### config.mk
export PLATFORM = asap7
export DESIGN_NAME = perf_event_counter
export DESIGN_NICKNAME = d
export VERILOG_FILES = /design/src/rtl/perf_pkg.sv /design/src/rtl/perf_event_counter_sat.sv /design/src/rtl/perf_event_counter.sv
export SDC_FILE = /design/constraint.sdc
export NUM_CORES = 1
export LEC_CHECK = 0
export BUFFER_PORTS_ARGS = -buffer_cell BUFx2_ASAP7_75t_R
export CAP_MARGIN = 15
export CORE_MARGIN = 2
export CORE_UTILIZATION = 50
export CORNER = TC
export CTS_CLUSTER_DIAMETER = 10
export DETAILED_ROUTE_END_ITERATION = 10
export GPL_TIMING_DRIVEN = 1
export PLACE_DENSITY = 0.78
export SLEW_MARGIN = 10
export SYNTH_ARGS = -nofsm -noshare
export SYNTH_HDL_FRONTEND = slang
export SYNTH_SLANG_ARGS = --single-unit
### constraint.sdc
# times in ps, capacitances in fF
create_clock -name clk_i -period 890 [get_ports clk_i]
set_input_delay 44.5 -clock clk_i [delete_from_list [all_inputs] [get_ports clk_i]]
set_output_delay 44.5 -clock clk_i [all_outputs]
set_load 10 [all_outputs]
### src/rtl/perf_pkg.sv
// Shared types and constants for the pipeline performance monitor.
package perf_pkg;

  typedef enum logic [1:0] {
    ST_IDLE = 2'd0,
    ST_RUN  = 2'd1,
    ST_DONE = 2'd2
  } perf_state_e;

  // Event channel assignment used by the CPU hookup.
  localparam int EV_LWSTALL = 0;
  localparam int EV_FLUSH   = 1;

  function automatic int sel_width(input int num_events);
    return $clog2(num_events + 1);
  endfunction

endpackage

### src/rtl/perf_event_counter_sat.sv
// Saturating up-counter with a sticky overflow flag.
module sat_counter #(
  parameter int WIDTH = 32
) (
  input  logic             clk_i,
  input  logic             rst_i,
  input  logic             clr_i,
  input  logic             en_i,
  input  logic             inc_i,
  output logic [WIDTH-1:0] cnt_o,
  output logic             ovf_o
);

  logic [WIDTH-1:0] r_cnt;
  logic             r_ovf;
  logic             w_bump;
  logic             w_full;

  assign w_bump = en_i & inc_i;
  assign w_full = &r_cnt;

  // An increment request at all-ones holds the value and latches overflow.
  always_ff @(posedge clk_i) begin
    if (rst_i || clr_i) begin
      r_cnt <= '0;
      r_ovf <= 1'b0;
    end else if (w_bump) begin
      if (w_full) r_ovf <= 1'b1;
      else        r_cnt <= r_cnt + 1'b1;
    end
  end

  assign cnt_o = r_cnt;
  assign ovf_o = r_ovf;

endmodule

### src/rtl/perf_event_counter.sv
// Run-cycle and per-event performance counters with limit, pause and readout.
module perf_event_counter
  import perf_pkg::*;
#(
  parameter int NUM_EVENTS = 2,
  parameter int CNT_WIDTH  = 32,
  parameter int SEL_WIDTH  = sel_width(NUM_EVENTS)
) (
  input  logic                  clk_i,
  input  logic                  rst_i,
  input  logic                  start_i,
  input  logic                  clear_i,
  input  logic [CNT_WIDTH-1:0]  limit_i,
  input  logic [NUM_EVENTS-1:0] event_i,
  input  logic [SEL_WIDTH-1:0]  rd_sel_i,
  output logic [CNT_WIDTH-1:0]  rd_data_o,
  output logic [1:0]            state_o,
  output logic                  done_o,
  output logic [NUM_EVENTS:0]   overflow_o
);

  perf_state_e r_state, w_state_nxt;
  logic [CNT_WIDTH-1:0] r_limit;
  logic [CNT_WIDTH-1:0] r_rd;
  logic [CNT_WIDTH-1:0] w_rd;
  logic                 w_latch;
  logic                 w_run;
  logic                 w_hit;
  logic                 w_cnt_en;

  logic [NUM_EVENTS:0][CNT_WIDTH-1:0] w_cnt;
  logic [NUM_EVENTS:0]                w_inc;
  logic [NUM_EVENTS:0]                w_ovf;

  assign w_run = (r_state == ST_RUN);

  // Limit hit is judged on the real post-increment count, so a saturated
  // cycle counter can never fake a match.
  assign w_hit = w_run && (r_limit != '0) && !(&w_cnt[0]) &&
                 ((w_cnt[0] + 1'b1) == r_limit);

  // A pausing cycle is not counted unless it is also the limit cycle.
  assign w_cnt_en = w_run && (start_i || w_hit);

  assign w_inc = {event_i, 1'b1};

  for (genvar g = 0; g <= NUM_EVENTS; g++) begin : g_cnt
    sat_counter #(.WIDTH(CNT_WIDTH)) u_cnt (
      .clk_i (clk_i),
      .rst_i (rst_i),
      .clr_i (clear_i),
      .en_i  (w_cnt_en),
      .inc_i (w_inc[g]),
      .cnt_o (w_cnt[g]),
      .ovf_o (w_ovf[g])
    );
  end

  always_comb begin
    w_state_nxt = r_state;
    w_latch     = 1'b0;
    case (r_state)
      ST_IDLE: begin
        if (start_i) begin
          w_state_nxt = ST_RUN;
          w_latch     = 1'b1;
        end
      end
      ST_RUN: begin
        if (w_hit)         w_state_nxt = ST_DONE;
        else if (!start_i) w_state_nxt = ST_IDLE;
      end
      ST_DONE: w_state_nxt = ST_DONE;
      default: w_state_nxt = ST_IDLE;
    endcase
  end

  always_ff @(posedge clk_i) begin
    if (rst_i) begin
      r_state <= ST_IDLE;
      r_limit <= '0;
    end else if (clear_i) begin
      r_state <= ST_IDLE;
    end else begin
      r_state <= w_state_nxt;
      if (w_latch) r_limit <= limit_i;
    end
  end

  // Out-of-range selects fall through to zero.
  always_comb begin
    w_rd = '0;
    for (int k = 0; k <= NUM_EVENTS; k++) begin
      if (rd_sel_i == SEL_WIDTH'(k)) w_rd = w_cnt[k];
    end
  end

  always_ff @(posedge clk_i) begin
    if (rst_i || clear_i) r_rd <= '0;
    else                  r_rd <= w_rd;
  end

  assign rd_data_o  = r_rd;
  assign state_o    = r_state;
  assign done_o     = (r_state == ST_DONE);
  assign overflow_o = w_ovf;

endmodule

Word level (Yosys, flattened, before mapping)
Cells that the tools add are included.

operators by class
  bitwise gates (word level) = 6
  eq/ne operators = 7
  reductions and logical operators = 22
  mux-type cells = 9
  $add $sub $neg = 3

operators with widths
  operator                                       number
  AND reduction 33 bit                           3
  adder 32 x 1 -> 32 bit, second input constant  3
  2-to-1 mux 32 bit                              3
  AND reduction 32 bit                           3
  == test 32 bit                                 1
  nonzero test 32 bit                            1
  AND reduction 2 bit                            5
  2-to-1 mux 2 bit                               3
  one-hot mux 2 bit (3 select lines)             1
  == test 2 x 1 -> 1 bit, second input constant  2
  == test 2 bit, second input constant           2
  logical AND 1 bit                              4
  zero test 2 bit                                2
  NOT 1 bit                                      4
  != test 3 x 2 -> 1 bit, second input constant  1
  AND 1 bit                                      2
  logical OR 1 bit                               2
  2-to-1 mux 1 bit                               2
  != test 2 bit, second input constant           1
  OR reduction 2 bit                             1
  zero test 1 bit                                1

word-level totals
  output and inout bits = 38
  logic and storage cells = 56
  register bits = 165

Longest topological paths before layout
Gate-level depths: netlist of the first run.

  word-level depth = 8
  gate-level depth with buffers = 15
  mapped depth without buffers = 9

Modules after synthesis
From an unflattened synthesis of the first run, not the netlist that was laid out.

second synthesis, totals
  cell total of the unflattened synthesis = 1,125
  area, all modules = 143.759 µm²

modules (own cells, without submodules)
  module              times used  cells an instance  seq. area each (µm²)  area an instance (µm²)
  sat_counter         3           214                9.623                 27.512
  perf_event_counter  1           483                19.246                61.221

Worst setup path before layout of the first run
No wires, ideal clock.

  path type = reg2reg
  start = register g_cnt[0].u_cnt.r_cnt[3]
  end = register g_cnt[1].u_cnt.r_cnt[31]
  data arrival time = 469.5 ps
  path buffers = 4
  stages on the path, launching flop included = 14
  library setup time = 17.8 ps
  clock period less this slack = 487.3 ps
  required time = 872.2 ps
  slack = 402.7 ps
  cells stage by stage = DFFHQNx1 > OR5x1 > BUFx3 > OR3x1 > BUFx3 > OR2x2 > XNOR2x2 > AND5x1 > AND4x1 > AO21x2 > BUFx6f > BUFx4f > AND4x1 > OA21x2

on the way
  word-level cells in the longest chain between the ends = 8
  elaborated cells between the ends (all ways) = 10
  classes of those cells = add/sub (1); eq/ne (1); bitwise (1); reduce/logical (7)

RTL lines
  what                                                                            line                          RTL
  start, declared                                                                 perf_event_counter_sat.sv:14  logic [WIDTH-1:0] r_cnt;
  start signal, assigned                                                          perf_event_counter_sat.sv:29  else r_cnt <= r_cnt + 1'b1;
  parallel branches: the longest is 3 deep, another holds adder 32 x 1 -> 32 bit  n/a
  logical AND 1 bit (*)                                                           perf_event_counter.sv:39      assign w_hit = w_run && (r_limit != '0) && !(&w_cnt[0]) &&
  logical OR 1 bit (*)                                                            perf_event_counter.sv:43      assign w_cnt_en = w_run && (start_i || w_hit);
  logical AND 1 bit (*)                                                           perf_event_counter.sv:43
  AND 1 bit (*)                                                                   perf_event_counter_sat.sv:19  assign w_bump = en_i & inc_i;
  AND reduction 2 bit (no line) (*)                                               n/a
  end signal, assigned                                                            perf_event_counter_sat.sv:29
  end, declared                                                                   perf_event_counter_sat.sv:14

Every way passes the cells marked *.
A chain may end at the register's enable or synchronous reset.

Worst setup path after layout of the first run
  start = register g_cnt[0].u_cnt.r_cnt[1]
  end = register g_cnt[0].u_cnt.r_cnt[4]

on the way
  word-level cells in the longest chain between the ends = 7
  elaborated cells between the ends (all ways) = 10
  classes of those cells = add/sub (1); eq/ne (1); bitwise (1); reduce/logical (7)

RTL lines
  what
  parallel branches: the longest is 7 deep, another holds adder 32 x 1 -> 32 bit

Parallel ways; which one is timed is not known.

==> summary.md, run 1 <==
The worst setup path is launched from a flop. For the number of buffers on the longest clock path, the log shows 2. From bottom edge to top edge, the die measures 21.2 um.

For this run, the slowest stage of the critical path takes 107 ps. The final sum of negative setup slack was 0 ps. The biggest fanout along the worst timing path came out at 29. The run finished with clean final reports. Leaving out fill and tap cells, the most frequent cells in the layout are 165 x DFFHQNx1_ASAP7_75t_R, 143 x INVx1_ASAP7_75t_R, 114 x BUFx2_ASAP7_75t_R. The minimum period implied by the final worst setup slack was 741 ps; the overall overflow remaining after global route was 0.

Post-CTS timing repair inserted 0 buffers for setup. The floorplan step defined a core boundary enclosing 291 um2. The areal power density over the cells was 3110 nW/um2; the wire length on M3 was 1570 um. The fraction of the yosys area taken by sequential cells was 32.5%; the number of hold violations in the final report was 0. The final critical path takes up 83.2% of the cycle.

The combined area of the multi-input logic cells was 85.6 um2. The critical-path cell with the highest stage delay is NAND2x1_ASAP7_75t_R. In the routed layout, each cell is associated on average with a via count of 8.00.

The die area is 449 um2. Number of global-route vias before repair: 9772. For this block, wires on M2 add up to 1280 um. Most frequent cell on the critical path: OR5x1_ASAP7_75t_R. Net switching is 28.3% of the power.

TritonCTS built the clock tree. The logs give 8.35% for the global-route total usage across every layer and 0.000496 W for the overall power. Final-report setup violation count: 0. The transition time at the pin with the least slew margin works out to 237 ps. At the worst endpoint, the required time is 961 ps.

Along the worst hold path, the cell count comes to 3. Synthesis handed over a netlist of 1179 instances. The tools report the boundary pin count as 78.

Entering global routing, the biggest net connects 83 pins. The H-tree was split into 4 levels. The run gives 1.35 GHz as the achievable clock frequency. The worst setup skew after layout was 8.45 ps; the number of warnings issued by yosys was 1. The synthesized net count was 1219.

TritonCTS created 17 clock buffers. Relative contribution of the clock network to total power: 42.3%. Detailed routing placed a total of 331 um of wire on M4. Clock latency on the worst-skew pair, taken at its later pin, is 90 ps. The post-route netlist has 34.4% of its cells at a drive strength greater than 1. For the number of DRC markers after the initial detailed-route iteration, the log shows 321. The floorplan has 63 rows. The number of remaining DRC errors was 0; the share of flip-flops with an asynchronous set or reset after synthesis was 0%.

The synthesized design contains 165 register bits. After detailed routing, the total wire length is 3210 um. The congestion estimate from routability-driven global placement came to 0.572.

A synthesized cell averages 0.125 um2. The analysis attributes to cell leakage a power of 140 nW. The reported net switching power was 0.000140 W; the count of buffers inserted at the top-level ports was 77.

The run gives 0 as the number of pins exceeding their max-slew limit in the final report. In this run, post-CTS repair resized a total of 0 instances. Leaving out fill and tap cells, the most frequent cell in the layout is DFFHQNx1_ASAP7_75t_R. The worst setup path is of the flop to flop kind. CTS saw 165 sinks. The per-cell routed wire length is 2.36 um, and the number of iterations in the first detailed-routing pass is 4. Path depth of the worst reg2reg path: 10. Traced cell by cell, the critical path runs through OR5x1 -> OR4x1 -> OR5x1 -> BUFx3 -> OA21x2 -> AND5x1 -> AND4x1 -> AO21x2 -> NAND2x1 -> OA211x2. Combinational logic burns 11.5% of the power. Cell internal power was estimated by the tool at 0.000355 W. Clock-pin slew was measured on the worst setup and hold paths at 21 ps. VDD sags by at most 1.36 mV.

Of the total power, registers draw 46.2%. The cell family contributing the most delay on the critical path is simple AND/OR/NAND/NOR gates. The placed wire-length estimate after detailed placement was 2300 um.

CTS placed an instance of BUFx4_ASAP7_75t_R at the clock tree root. The wire length of the first global-routing pass was 4990 um. In this run the horizontal extent of the chip is 21.2 um. The synthesized cell area is 148 um2.

The layout has 1451 filler cells. In this run the number of cells on the critical path is 10. The critical path buffer and inverter count is 1. At the worst endpoint, the arrival time is 812 ps. The routed layout has 10.9k vias.

The worst hold-check path type is input port to flop. Across the run, the number of max-cap violations was 0. From synthesis to final layout, the design area changed by 7.79%. The count of nets left with antenna violations once routing finished came out at 0.

The number of hold buffers added after CTS was 35. In this run the tightest slew margin relative to its limit is 26.0%. Setup repair after global routing left no endpoint under its margin. The final net count is 1265. The most used flip-flop cell after synthesis is DFFHQNx1_ASAP7_75t_R. The number of antenna diodes in the final layout is 0. Registers take 48.1 um2. The tools report the type of element capturing the critical path as a flop. In this run, distinct cell masters in the synthesized netlist total 39. The effective utilization at floorplan came out at 50.8%.
## final cells by class
| type | instances | area share (%) |
|---|---|---|
| Clock buffer | 19 | 2.46 |
| Clock inverter | 13 | 1.71 |
| Inverter | 143 | 3.92 |
| Multi-Input combinational cell | 776 | 53.7 |
| Sequential cell | 165 | 30.2 |
| Tap cell | 126 | 2.30 |
| Timing Repair Buffer | 122 | 5.76 |
## per-layer routing
| metal | vias up | part of all wire, % | track usage (%) |
|---|---|---|---|
| M1 | 4236 | - | - |
| M2 | 5905 | 40 | 20.2 |
| M3 | 724 | 49 | 16.8 |
| M4 | 39 | 10 | 2.25 |
| M5 | 2 | 0.93 | 1.14 |
| M6 | 0 | 0.031 | 0 |
| M7 | - | 0 | 0 |
## sequential cells by signal, summed over array words and instances (netlist names)
signal / count
g_cnt.u_cnt.cnt_o: 96
r_limit: 32
rd_data_o: 32
g_cnt.u_cnt.ovf_o: 3
state_o: 2
## logic make-up (layout without fill, tap and decap cells)
| kind of cell | count (synthesis) | count (layout) | share of synthesized area [%] |
|---|---|---|---|
| buffers and inverters | 238 | 297 | 9.63 |
| AO/OA/AOI/OAI | 277 | 277 | 23.7 |
| AND/OR/NAND/NOR | 453 | 453 | 29.1 |
| XOR/XNOR | 46 | 46 | 4.99 |
| flip-flops | 165 | 165 | 32.5 |
## power groups by stage
stage               clock network [W]  logic (W)  registers (W)
finish                       0.000210  0.0000568       0.000229
global route                 0.000216  0.0000591       0.000229
CTS                          0.000210  0.0000566       0.000229
detailed placement                  0  0.0000538       0.000237
global placement                    0  0.0000535       0.000237
floorplan                           0  0.0000481       0.000236
## through the flow
step / instances / cell area [um2] / hold slack [ps] / util, % / setup slack (ps)
floorplan: 1179 / 148 / 54.1 / - / 403
global placement: 1295 / 150 / 56.5 / 51.5 / 168
detailed placement: 1295 / 150 / 57.2 / 51.5 / 157
CTS: 1362 / 159 / 1.82 / 54.7 / 160
global route: 1364 / 159 / 0.0578 / 54.8 / 130
finish: 1364 / 159 / 3.10 / 54.8 / 149
## worst min-delay path: stages
cell and delay, ps:
BUFx2_ASAP7_75t_R 15, BUFx2_ASAP7_75t_R 17, OA211x2_ASAP7_75t_R 30
## synth_stat cells (12+ instances only)
cell type	n	share of area (%)
INVx1_ASAP7_75t_R	143	4.2
AO21x1_ASAP7_75t_R	83	4.9
OA211x2_ASAP7_75t_R	70	5.5
XNOR2x2_ASAP7_75t_R	34	3.7
XOR2x2_ASAP7_75t_R	12	1.3
NOR2x1_ASAP7_75t_R	38	2.2
OR4x1_ASAP7_75t_R	39	2.7
OAI22x1_ASAP7_75t_R	33	3.3
NAND2x1_ASAP7_75t_R	71	4.2
AND2x2_ASAP7_75t_R	74	4.4
AO31x2_ASAP7_75t_R	20	3.2
AND5x1_ASAP7_75t_R	23	1.8
OR3x1_ASAP7_75t_R	56	3.3
OA21x2_ASAP7_75t_R	20	1.4
DFFHQNx1_ASAP7_75t_R	165	33
AND4x1_ASAP7_75t_R	42	2.9
OR5x1_ASAP7_75t_R	14	1.1
OAI21x1_ASAP7_75t_R	14	1.1
AND3x1_ASAP7_75t_R	56	3.3
OA31x2_ASAP7_75t_R	17	2.5
BUFx2_ASAP7_75t_R	68	3.4
BUFx3_ASAP7_75t_R	13	0.77
OR2x2_ASAP7_75t_R	22	1.3
## worst paths after layout
path | slack (ps) | to | start
hold / removal | 3 | r_limit[31]$_SDFFE_PP0P_ | limit_i[31]
hold reg to reg | 56 | g_cnt[2].u_cnt.cnt_o[27]$_SDFFE_PP0P_ | g_cnt[2].u_cnt.cnt_o[27]$_SDFFE_PP0P_
setup / recovery | 149 | g_cnt[0].u_cnt.cnt_o[4]$_SDFFE_PP0P_ | g_cnt[0].u_cnt.cnt_o[1]$_SDFFE_PP0P_
setup reg to reg | 149 | g_cnt[0].u_cnt.cnt_o[4]$_SDFFE_PP0P_ | g_cnt[0].u_cnt.cnt_o[1]$_SDFFE_PP0P_
Note: power is estimated with default switching activity, not from simulation.
==> run 2, diff against run 1 <==
- clock period: 890 -> 710 ps (I/O delays scaled with it)
==> summary.md, run 2 (synthesis gave the netlist of run 1 again) <==
The run finished with clean final reports. Once the floorplan was initialized, standard cells occupied 50.8% of the core. The cell sitting at the root of the clock tree is a BUFx4_ASAP7_75t_R. The number of rows in the core area is 63. The H-tree was split into 4 levels. The tools report the number of global-route vias before repair as 9917. For this block, the routed nets add up to 3300 um of wire. The tools report the number of hold violations in the final report as 0. Largest delay contributor family on the critical path: simple AND/OR/NAND/NOR gates. Internal power comes to 0.000457 W. Prior to clock tree synthesis, the placed netlist has a worst setup slack of 109 ps.

Entering global routing, the biggest net connects 87 pins. After layout, the worst setup slack is 95.5 ps. Final hold analysis gives a worst-case slack of 11.5 ps.

The number of buffers created by CTS is 17, and the overall power is 0.000629 W. The routed design could run at a clock period as short as 615 ps. Leaving out fill and tap cells, the most frequent cell in the layout is DFFHQNx1_ASAP7_75t_R.

The analysis attributes to cell leakage a power of 143 nW. The critical-path cell with the highest stage delay was DFFHQNx1_ASAP7_75t_R. The placed wire-length estimate after detailed placement is 2370 um. The required time reported for the critical path endpoint is 787 ps, and the reg2reg setup slack is 95 ps. The detailed-route vias per instance works out to 7.92. The maximum vdd ir drop came out at 1.86 mV.

After routing, the total negative slack on setup checks comes to 0 ps. Post-CTS timing repair inserted 0 buffers for setup. For the placeable core area, the log shows 291 um2.

Of the total power, registers draw 45.7%. Cells with a size suffix above 1 make up 36.3% of the layout. Summing all placed instances gives a cell area of 151 um2. The per-cell routed wire length came out at 2.36 um. The post-route clock period utilization is 86.6%, and the global-route total usage across every layer is 8.57%. The number of remaining DRC errors came out at 0. Boundary pin count: 78. TritonCTS built the clock tree. For the relative contribution of combinational cells to total power, the log shows 11.9%.

The cell area after layout was 162 um2. For the pin with the worst max-slew slack, the measured transition is 222 ps. Number of maximum-capacitance constraint violations: 0. After filler insertion, the fill cell instance count of the layout stands at 1391. STA classifies the critical path endpoint as a flop. The repair_antennas step left the layout with diodes totalling 0.

The reg-to-reg critical path startpoint is g_cnt[0].u_cnt.cnt_o[1]$_SDFFE_PP0P_. Count of buffers inserted at the top-level ports: 77. The final layout contains 1303 nets.

The first global-routing pass estimated 5100 um of wire. The first TritonRoute pass finished after 4 iterations. The path length in cells of the critical path is 11, and the achievable clock frequency is 1.63 GHz. No sink is reached through more buffers than the 2 on the longest clock path. Routability-driven placement finished with a final weighted congestion of 0.604. The top cell types in the final layout, fill and taps aside, are 165 x DFFHQNx1_ASAP7_75t_R, 147 x BUFx2_ASAP7_75t_R, 143 x INVx1_ASAP7_75t_R. The reported net switching power is 0.000172 W, and the number of flip-flops in the largest register is 96.

The critical path is of the flop to flop type. Dividing total power by cell area gives a power density of 3870 nW/um2. The clock arrives with 8.01 ps of skew.

The post-cts sizing count came out at 0. The largest stage delay on the critical path came out at 78 ps. The clock drives 165 sinks. The tools report the final-report setup violation count as 0. The die covers 449 um2. Net switching is 27.3% of the power.

Endpoint arrival time on the critical path: 692 ps. The critical path buffer and inverter count was 2. In this run the worst path has a maximum fanout of 21. The post-route antenna net violation count is 0. The worst hold-check path type was input port to flop. Following the worst setup path forward leads to its endpoint at g_cnt[1].u_cnt.cnt_o[17]$_SDFFE_PP0P_. The relative contribution of the clock network to total power was 42.4%; the growth of design area from synthesis to finish was 9.84%. The type of origin of the critical path was a flop. The critical path starts at g_cnt[0].u_cnt.cnt_o[1]$_SDFFE_PP0P_.

The total of hold buffers inserted after clock tree synthesis is 70, and the worst slew slack as a fraction of its limit is 30.6%. For this block, the via count after detailed routing is 11.1k. The path depth of the worst reg2reg path is 11, and the y dimension of the die is 21.2 um. For the worst-skew pair, the clock arrives at the later sink with an insertion delay of 88 ps.

Overall overflow remaining after global route: 0. Traced cell by cell, the critical path runs through OR5x1 -> BUFx3 -> OR4x1 -> NAND3x1 -> AND3x1 -> AND5x1 -> AND5x1 -> AOI21x1 -> BUFx3 -> OR4x1 -> OA211x2. Setup repair after global routing left no endpoint under its margin.

In this run, the number of DRC markers left after iteration 0 of detailed routing was 402. The number of pins exceeding their max-slew limit in the final report is 0, and the horizontal die dimension is 21.2 um. The endpoint identified for the worst register-to-register timing path is g_cnt[1].u_cnt.cnt_o[17]$_SDFFE_PP0P_. After clock tree synthesis, the clock-pin slew on the worst setup and hold paths is 20 ps.
[run 2: cell count changes in the layout (fill, tap and decap cells not counted), sizes merged]
cell / delta
INV: -1
BUF: +38
[run 2: worst min-delay path by stage]
stage / start / endpoint / slack, ps / depth (start not counted)
2_1_floorplan: clear_i / g_cnt[0].u_cnt.cnt_o[13]$_SDFFE_PP0P_ / 48 / 2
3_3_place_gp: g_cnt[2].u_cnt.cnt_o[27]$_SDFFE_PP0P_ / g_cnt[2].u_cnt.cnt_o[27]$_SDFFE_PP0P_ / 58 / 1
3_5_place_dp: g_cnt[2].u_cnt.cnt_o[27]$_SDFFE_PP0P_ / g_cnt[2].u_cnt.cnt_o[27]$_SDFFE_PP0P_ / 59 / 1
4_1_cts: event_i[0] / g_cnt[1].u_cnt.ovf_o$_SDFFE_PP0P_ / 8 / 3
5_1_grt: limit_i[22] / r_limit[22]$_SDFFE_PP0P_ / 8 / 4
6_report: limit_i[31] / r_limit[31]$_SDFFE_PP0P_ / 11 / 4
[run 2: worst min-delay path: stages]
cell and delay (ps):
BUFx2_ASAP7_75t_R 15, BUFx2_ASAP7_75t_R 17, BUFx2_ASAP7_75t_R 17, OA211x2_ASAP7_75t_R 30
[run 2: layout make-up]
| class | count | area (um2) | share of cell area, % |
|---|---|---|---|
| tap | 126 | 3.67 | 2.26 |
| clock buffer | 19 | 4.24 | 2.61 |
| sequential | 165 | 48.1 | 29.6 |
| clock inverter | 12 | 2.54 | 1.56 |
| multi-input combinational | 776 | 85.6 | 52.7 |
| timing repair buffer | 160 | 12.1 | 7.44 |
| inverter | 143 | 6.25 | 3.85 |
[run 2: routing by layer]
metal	routed length (um)	vias up	track usage (%)	part of all wire, %
M1	-	4311	-	-
M2	1280	5979	20.0	39
M3	1610	747	17.3	49
M4	370	50	2.80	11
M5	42	2	1.35	1.3
M6	0	0	0	0
M7	0	-	0	0
[run 2: stage by stage]
stage          utilization [%]  cells
3_5_place_dp              51.7   1300
3_3_place_gp              51.7   1300
5_1_grt                   55.8   1401
4_1_cts                   55.8   1401
2_1_floorplan                -   1179
6_report                  55.8   1401
[run 2: power by group through the flow]
stage,Sequential (W),Combinational (W),Clock (W)
floorplan,0.000296,0.0000602,0
global placement,0.000298,0.0000674,0
detailed placement,0.000298,0.0000678,0
CTS,0.000288,0.0000742,0.000268
global route,0.000287,0.0000777,0.000277
finish,0.000287,0.0000748,0.000267
==> run 3, diff against run 2 <==
- CORE_MARGIN: 2 -> 1.2
- PLACE_DENSITY: 0.78 -> 0.71
- TNS_END_PERCENT: not set -> 50
==> summary.md, run 3 (synthesis gave the netlist of run 1 again) <==
The run finished with clean final reports. CTS placed an instance of BUFx4_ASAP7_75t_R at the clock tree root. Setup repair after global routing left no endpoint under its margin. Number of global-route vias before repair: 10.1k.

Global routing consumed, on the M4 layer, 2.12% of the routing resources. The required time reported for the critical path endpoint was 780 ps; the y dimension of the die was 19.6 um. The cell area after layout is 163 um2, and the post-cts sizing count is 0. In the final timing run, aggregate negative setup slack is 0 ps. The layer flagged by global routing as most heavily used is M2. Global routing consumed, on the M2 layer, 23.6% of the routing resources.

The worst setup path is launched from a flop. Derived from the worst setup path, the maximum achievable clock frequency is 1.58 GHz. The routed layout has 11.1k vias.

The number of H-tree branching levels was 4. The overall overflow remaining after global route came out at 0. The number of buffers created by CTS is 17.

Pin placement for this block handled 78 I/O pins. In this run the worst path has a maximum fanout of 53. The horizontal die dimension was 19.6 um. Traced cell by cell, the critical path runs through OR5x1 -> OR3x1 -> OR3x1 -> XNOR2x2 -> AND5x1 -> AND5x1 -> AO21x2 -> BUFx6f -> AO31x2 -> OA211x2. Clock sink total: 165. VDD sags by at most 1.62 mV. The multi-input combinational cells in the finished layout cover a total of 85.6 um2. The largest stage delay on the critical path came out at 80 ps.

The critical path class was flop to flop. The slowest stage of the critical path belongs to the cell OR3x1_ASAP7_75t_R. In the final design database the tool counted 1302 nets.

The number of hold violations in the final report is 0, and the number of buffers on the longest clock path is 2. The global placement routability congestion was 0.664. The number of remaining DRC errors was 0. The worst setup path is captured at a flop.

The detail route stage leaves a number of antenna-violating nets equal to 0. The most frequent standard cell in the layout excluding fill and tap cells is DFFHQNx1_ASAP7_75t_R. The run gives 143 nW as the standby leakage power.

The number of rows in the core area was 63. The placeable core area is 291 um2, and the routed wire length on M4 is 273 um. The first global-routing pass estimated 5090 um of wire. The run gives 10.1% as the global-route total usage across every layer.

The floorplan step defined a die boundary enclosing 384 um2. Power spread over the standard cell area amounts to 3910 nW/um2. Once detailed placement completed, the half-perimeter wirelength came to 2300 um. The register with the most flip-flops in the layout has 96 of them. After clock tree synthesis, the clock-pin slew on the worst setup and hold paths is 21 ps. Global routing used 20.7% of the available M3 tracks.

Once placement finished, the instance area stood at 151 um2. The transition time at the pin with the least slew margin was 214 ps. For the clock latency of the later-clocked register in the worst-skew pair, the log shows 90 ps.

The worst hold-check path type was input port to flop. Across the run, the number of max-cap violations was 0. Number of DRC markers after the initial detailed-route iteration: 315.

TritonCTS built the clock tree. Post-CTS timing repair inserted 0 buffers for setup. The logs give 33.1% for the worst slew slack as a fraction of its limit and 4 for the number of iterations in the first detailed-routing pass.

During placement, the flow inserted port buffers numbering 77. After detailed routing, the wire length on M2 is 1280 um. The growth of design area from synthesis to finish was 9.91%; the diode insertion count for antenna repair was 0. The post-route clock period utilization was 89.3%. The detailed-route vias per instance is 7.93. For the effective utilization at floorplan, the log shows 50.8%. Setup violations remaining at the end of the flow were counted as 0. For the finished layout, the period the worst path requires is 634 ps.

The cell family contributing the most delay on the critical path is simple AND/OR/NAND/NOR gates. The filler cells instantiated in the layout total 1426. Data arrives at the worst endpoint at 704 ps.

The share of layout cells above drive strength 1 was 36.3%. Wire length on M3: 1600 um. Entering global routing, the biggest net connects 68 pins.

The run gives 3250 um as the final wirelength. After detailed routing, the average wire length per cell comes to 2.32 um. The critical path buffer and inverter count was 1.

The number of pins exceeding their max-slew limit in the final report was 0. For the final database, setup skew stands at 10.3 ps. In the layout the commonest cells are 165 x DFFHQNx1_ASAP7_75t_R, 146 x BUFx2_ASAP7_75t_R, 143 x INVx1_ASAP7_75t_R.

In the final layout, flip-flops and latches occupy 48.1 um2. Total of hold buffers inserted after clock tree synthesis: 69.
run 3: power by group:
group / internal [W] / switching (W)
logic: 0.0000364 / 0.0000378
registers: 0.000281 / 0.00000651
clock network: 0.000142 / 0.000132
total: 0.000459 / 0.000177
run 3: metal layers:
metal / up-vias / part of all wire [%]
M1: 4310 / -
M2: 6032 / 39
M3: 674 / 49
M4: 94 / 8.4
M5: 0 / 3.1
M6: 0 / 0
M7: - / 0
run 3: worst register-to-register path: stages (launching register included):
cell	delay, ps
DFFHQNx1_ASAP7_75t_R	73
OR5x1_ASAP7_75t_R	74
OR3x1_ASAP7_75t_R	81
OR3x1_ASAP7_75t_R	62
XNOR2x2_ASAP7_75t_R	35
AND5x1_ASAP7_75t_R	38
AND5x1_ASAP7_75t_R	47
AO21x2_ASAP7_75t_R	53
BUFx6f_ASAP7_75t_R	49
AO31x2_ASAP7_75t_R	79
OA211x2_ASAP7_75t_R	26
run 3: layout make-up:
type / instances / area share (%)
multi-input combinational: 776 / 52.6
sequential: 165 / 29.6
timing repair buffer: 159 / 7.35
inverter: 143 / 3.85
clock buffer: 19 / 2.61
tap: 126 / 2.26
clock inverter: 13 / 1.70
run 3: per-stage QoR:
stage / hold WS, ps / util (%) / total power, W / std cells / setup WS (ps)
detailed placement: 57.4 / 51.7 / 0.000365 / 1300 / 99.2
CTS: 7.20 / 55.8 / 0.000637 / 1401 / 101
finish: 9.00 / 55.8 / 0.000635 / 1401 / 76.1
global placement: 57.3 / 51.7 / 0.000365 / 1300 / 104
global route: 5.34 / 55.8 / 0.000648 / 1401 / 76.8
floorplan: 47.5 / - / 0.000356 / 1179 / 223
run 3: path summary, 6_finish.rpt:
path                                         startpoint                                     to  slack, ps  depth (start not counted)
setup / recovery   g_cnt[0].u_cnt.cnt_o[3]$_SDFFE_PP0P_   g_cnt[2].u_cnt.cnt_o[5]$_SDFFE_PP0P_         76                         10
hold / removal                               limit_i[4]                r_limit[4]$_SDFFE_PP0P_          9                          4
setup reg to reg   g_cnt[0].u_cnt.cnt_o[3]$_SDFFE_PP0P_   g_cnt[2].u_cnt.cnt_o[5]$_SDFFE_PP0P_         76                         10
hold reg to reg   g_cnt[2].u_cnt.cnt_o[27]$_SDFFE_PP0P_  g_cnt[2].u_cnt.cnt_o[27]$_SDFFE_PP0P_         57                          1
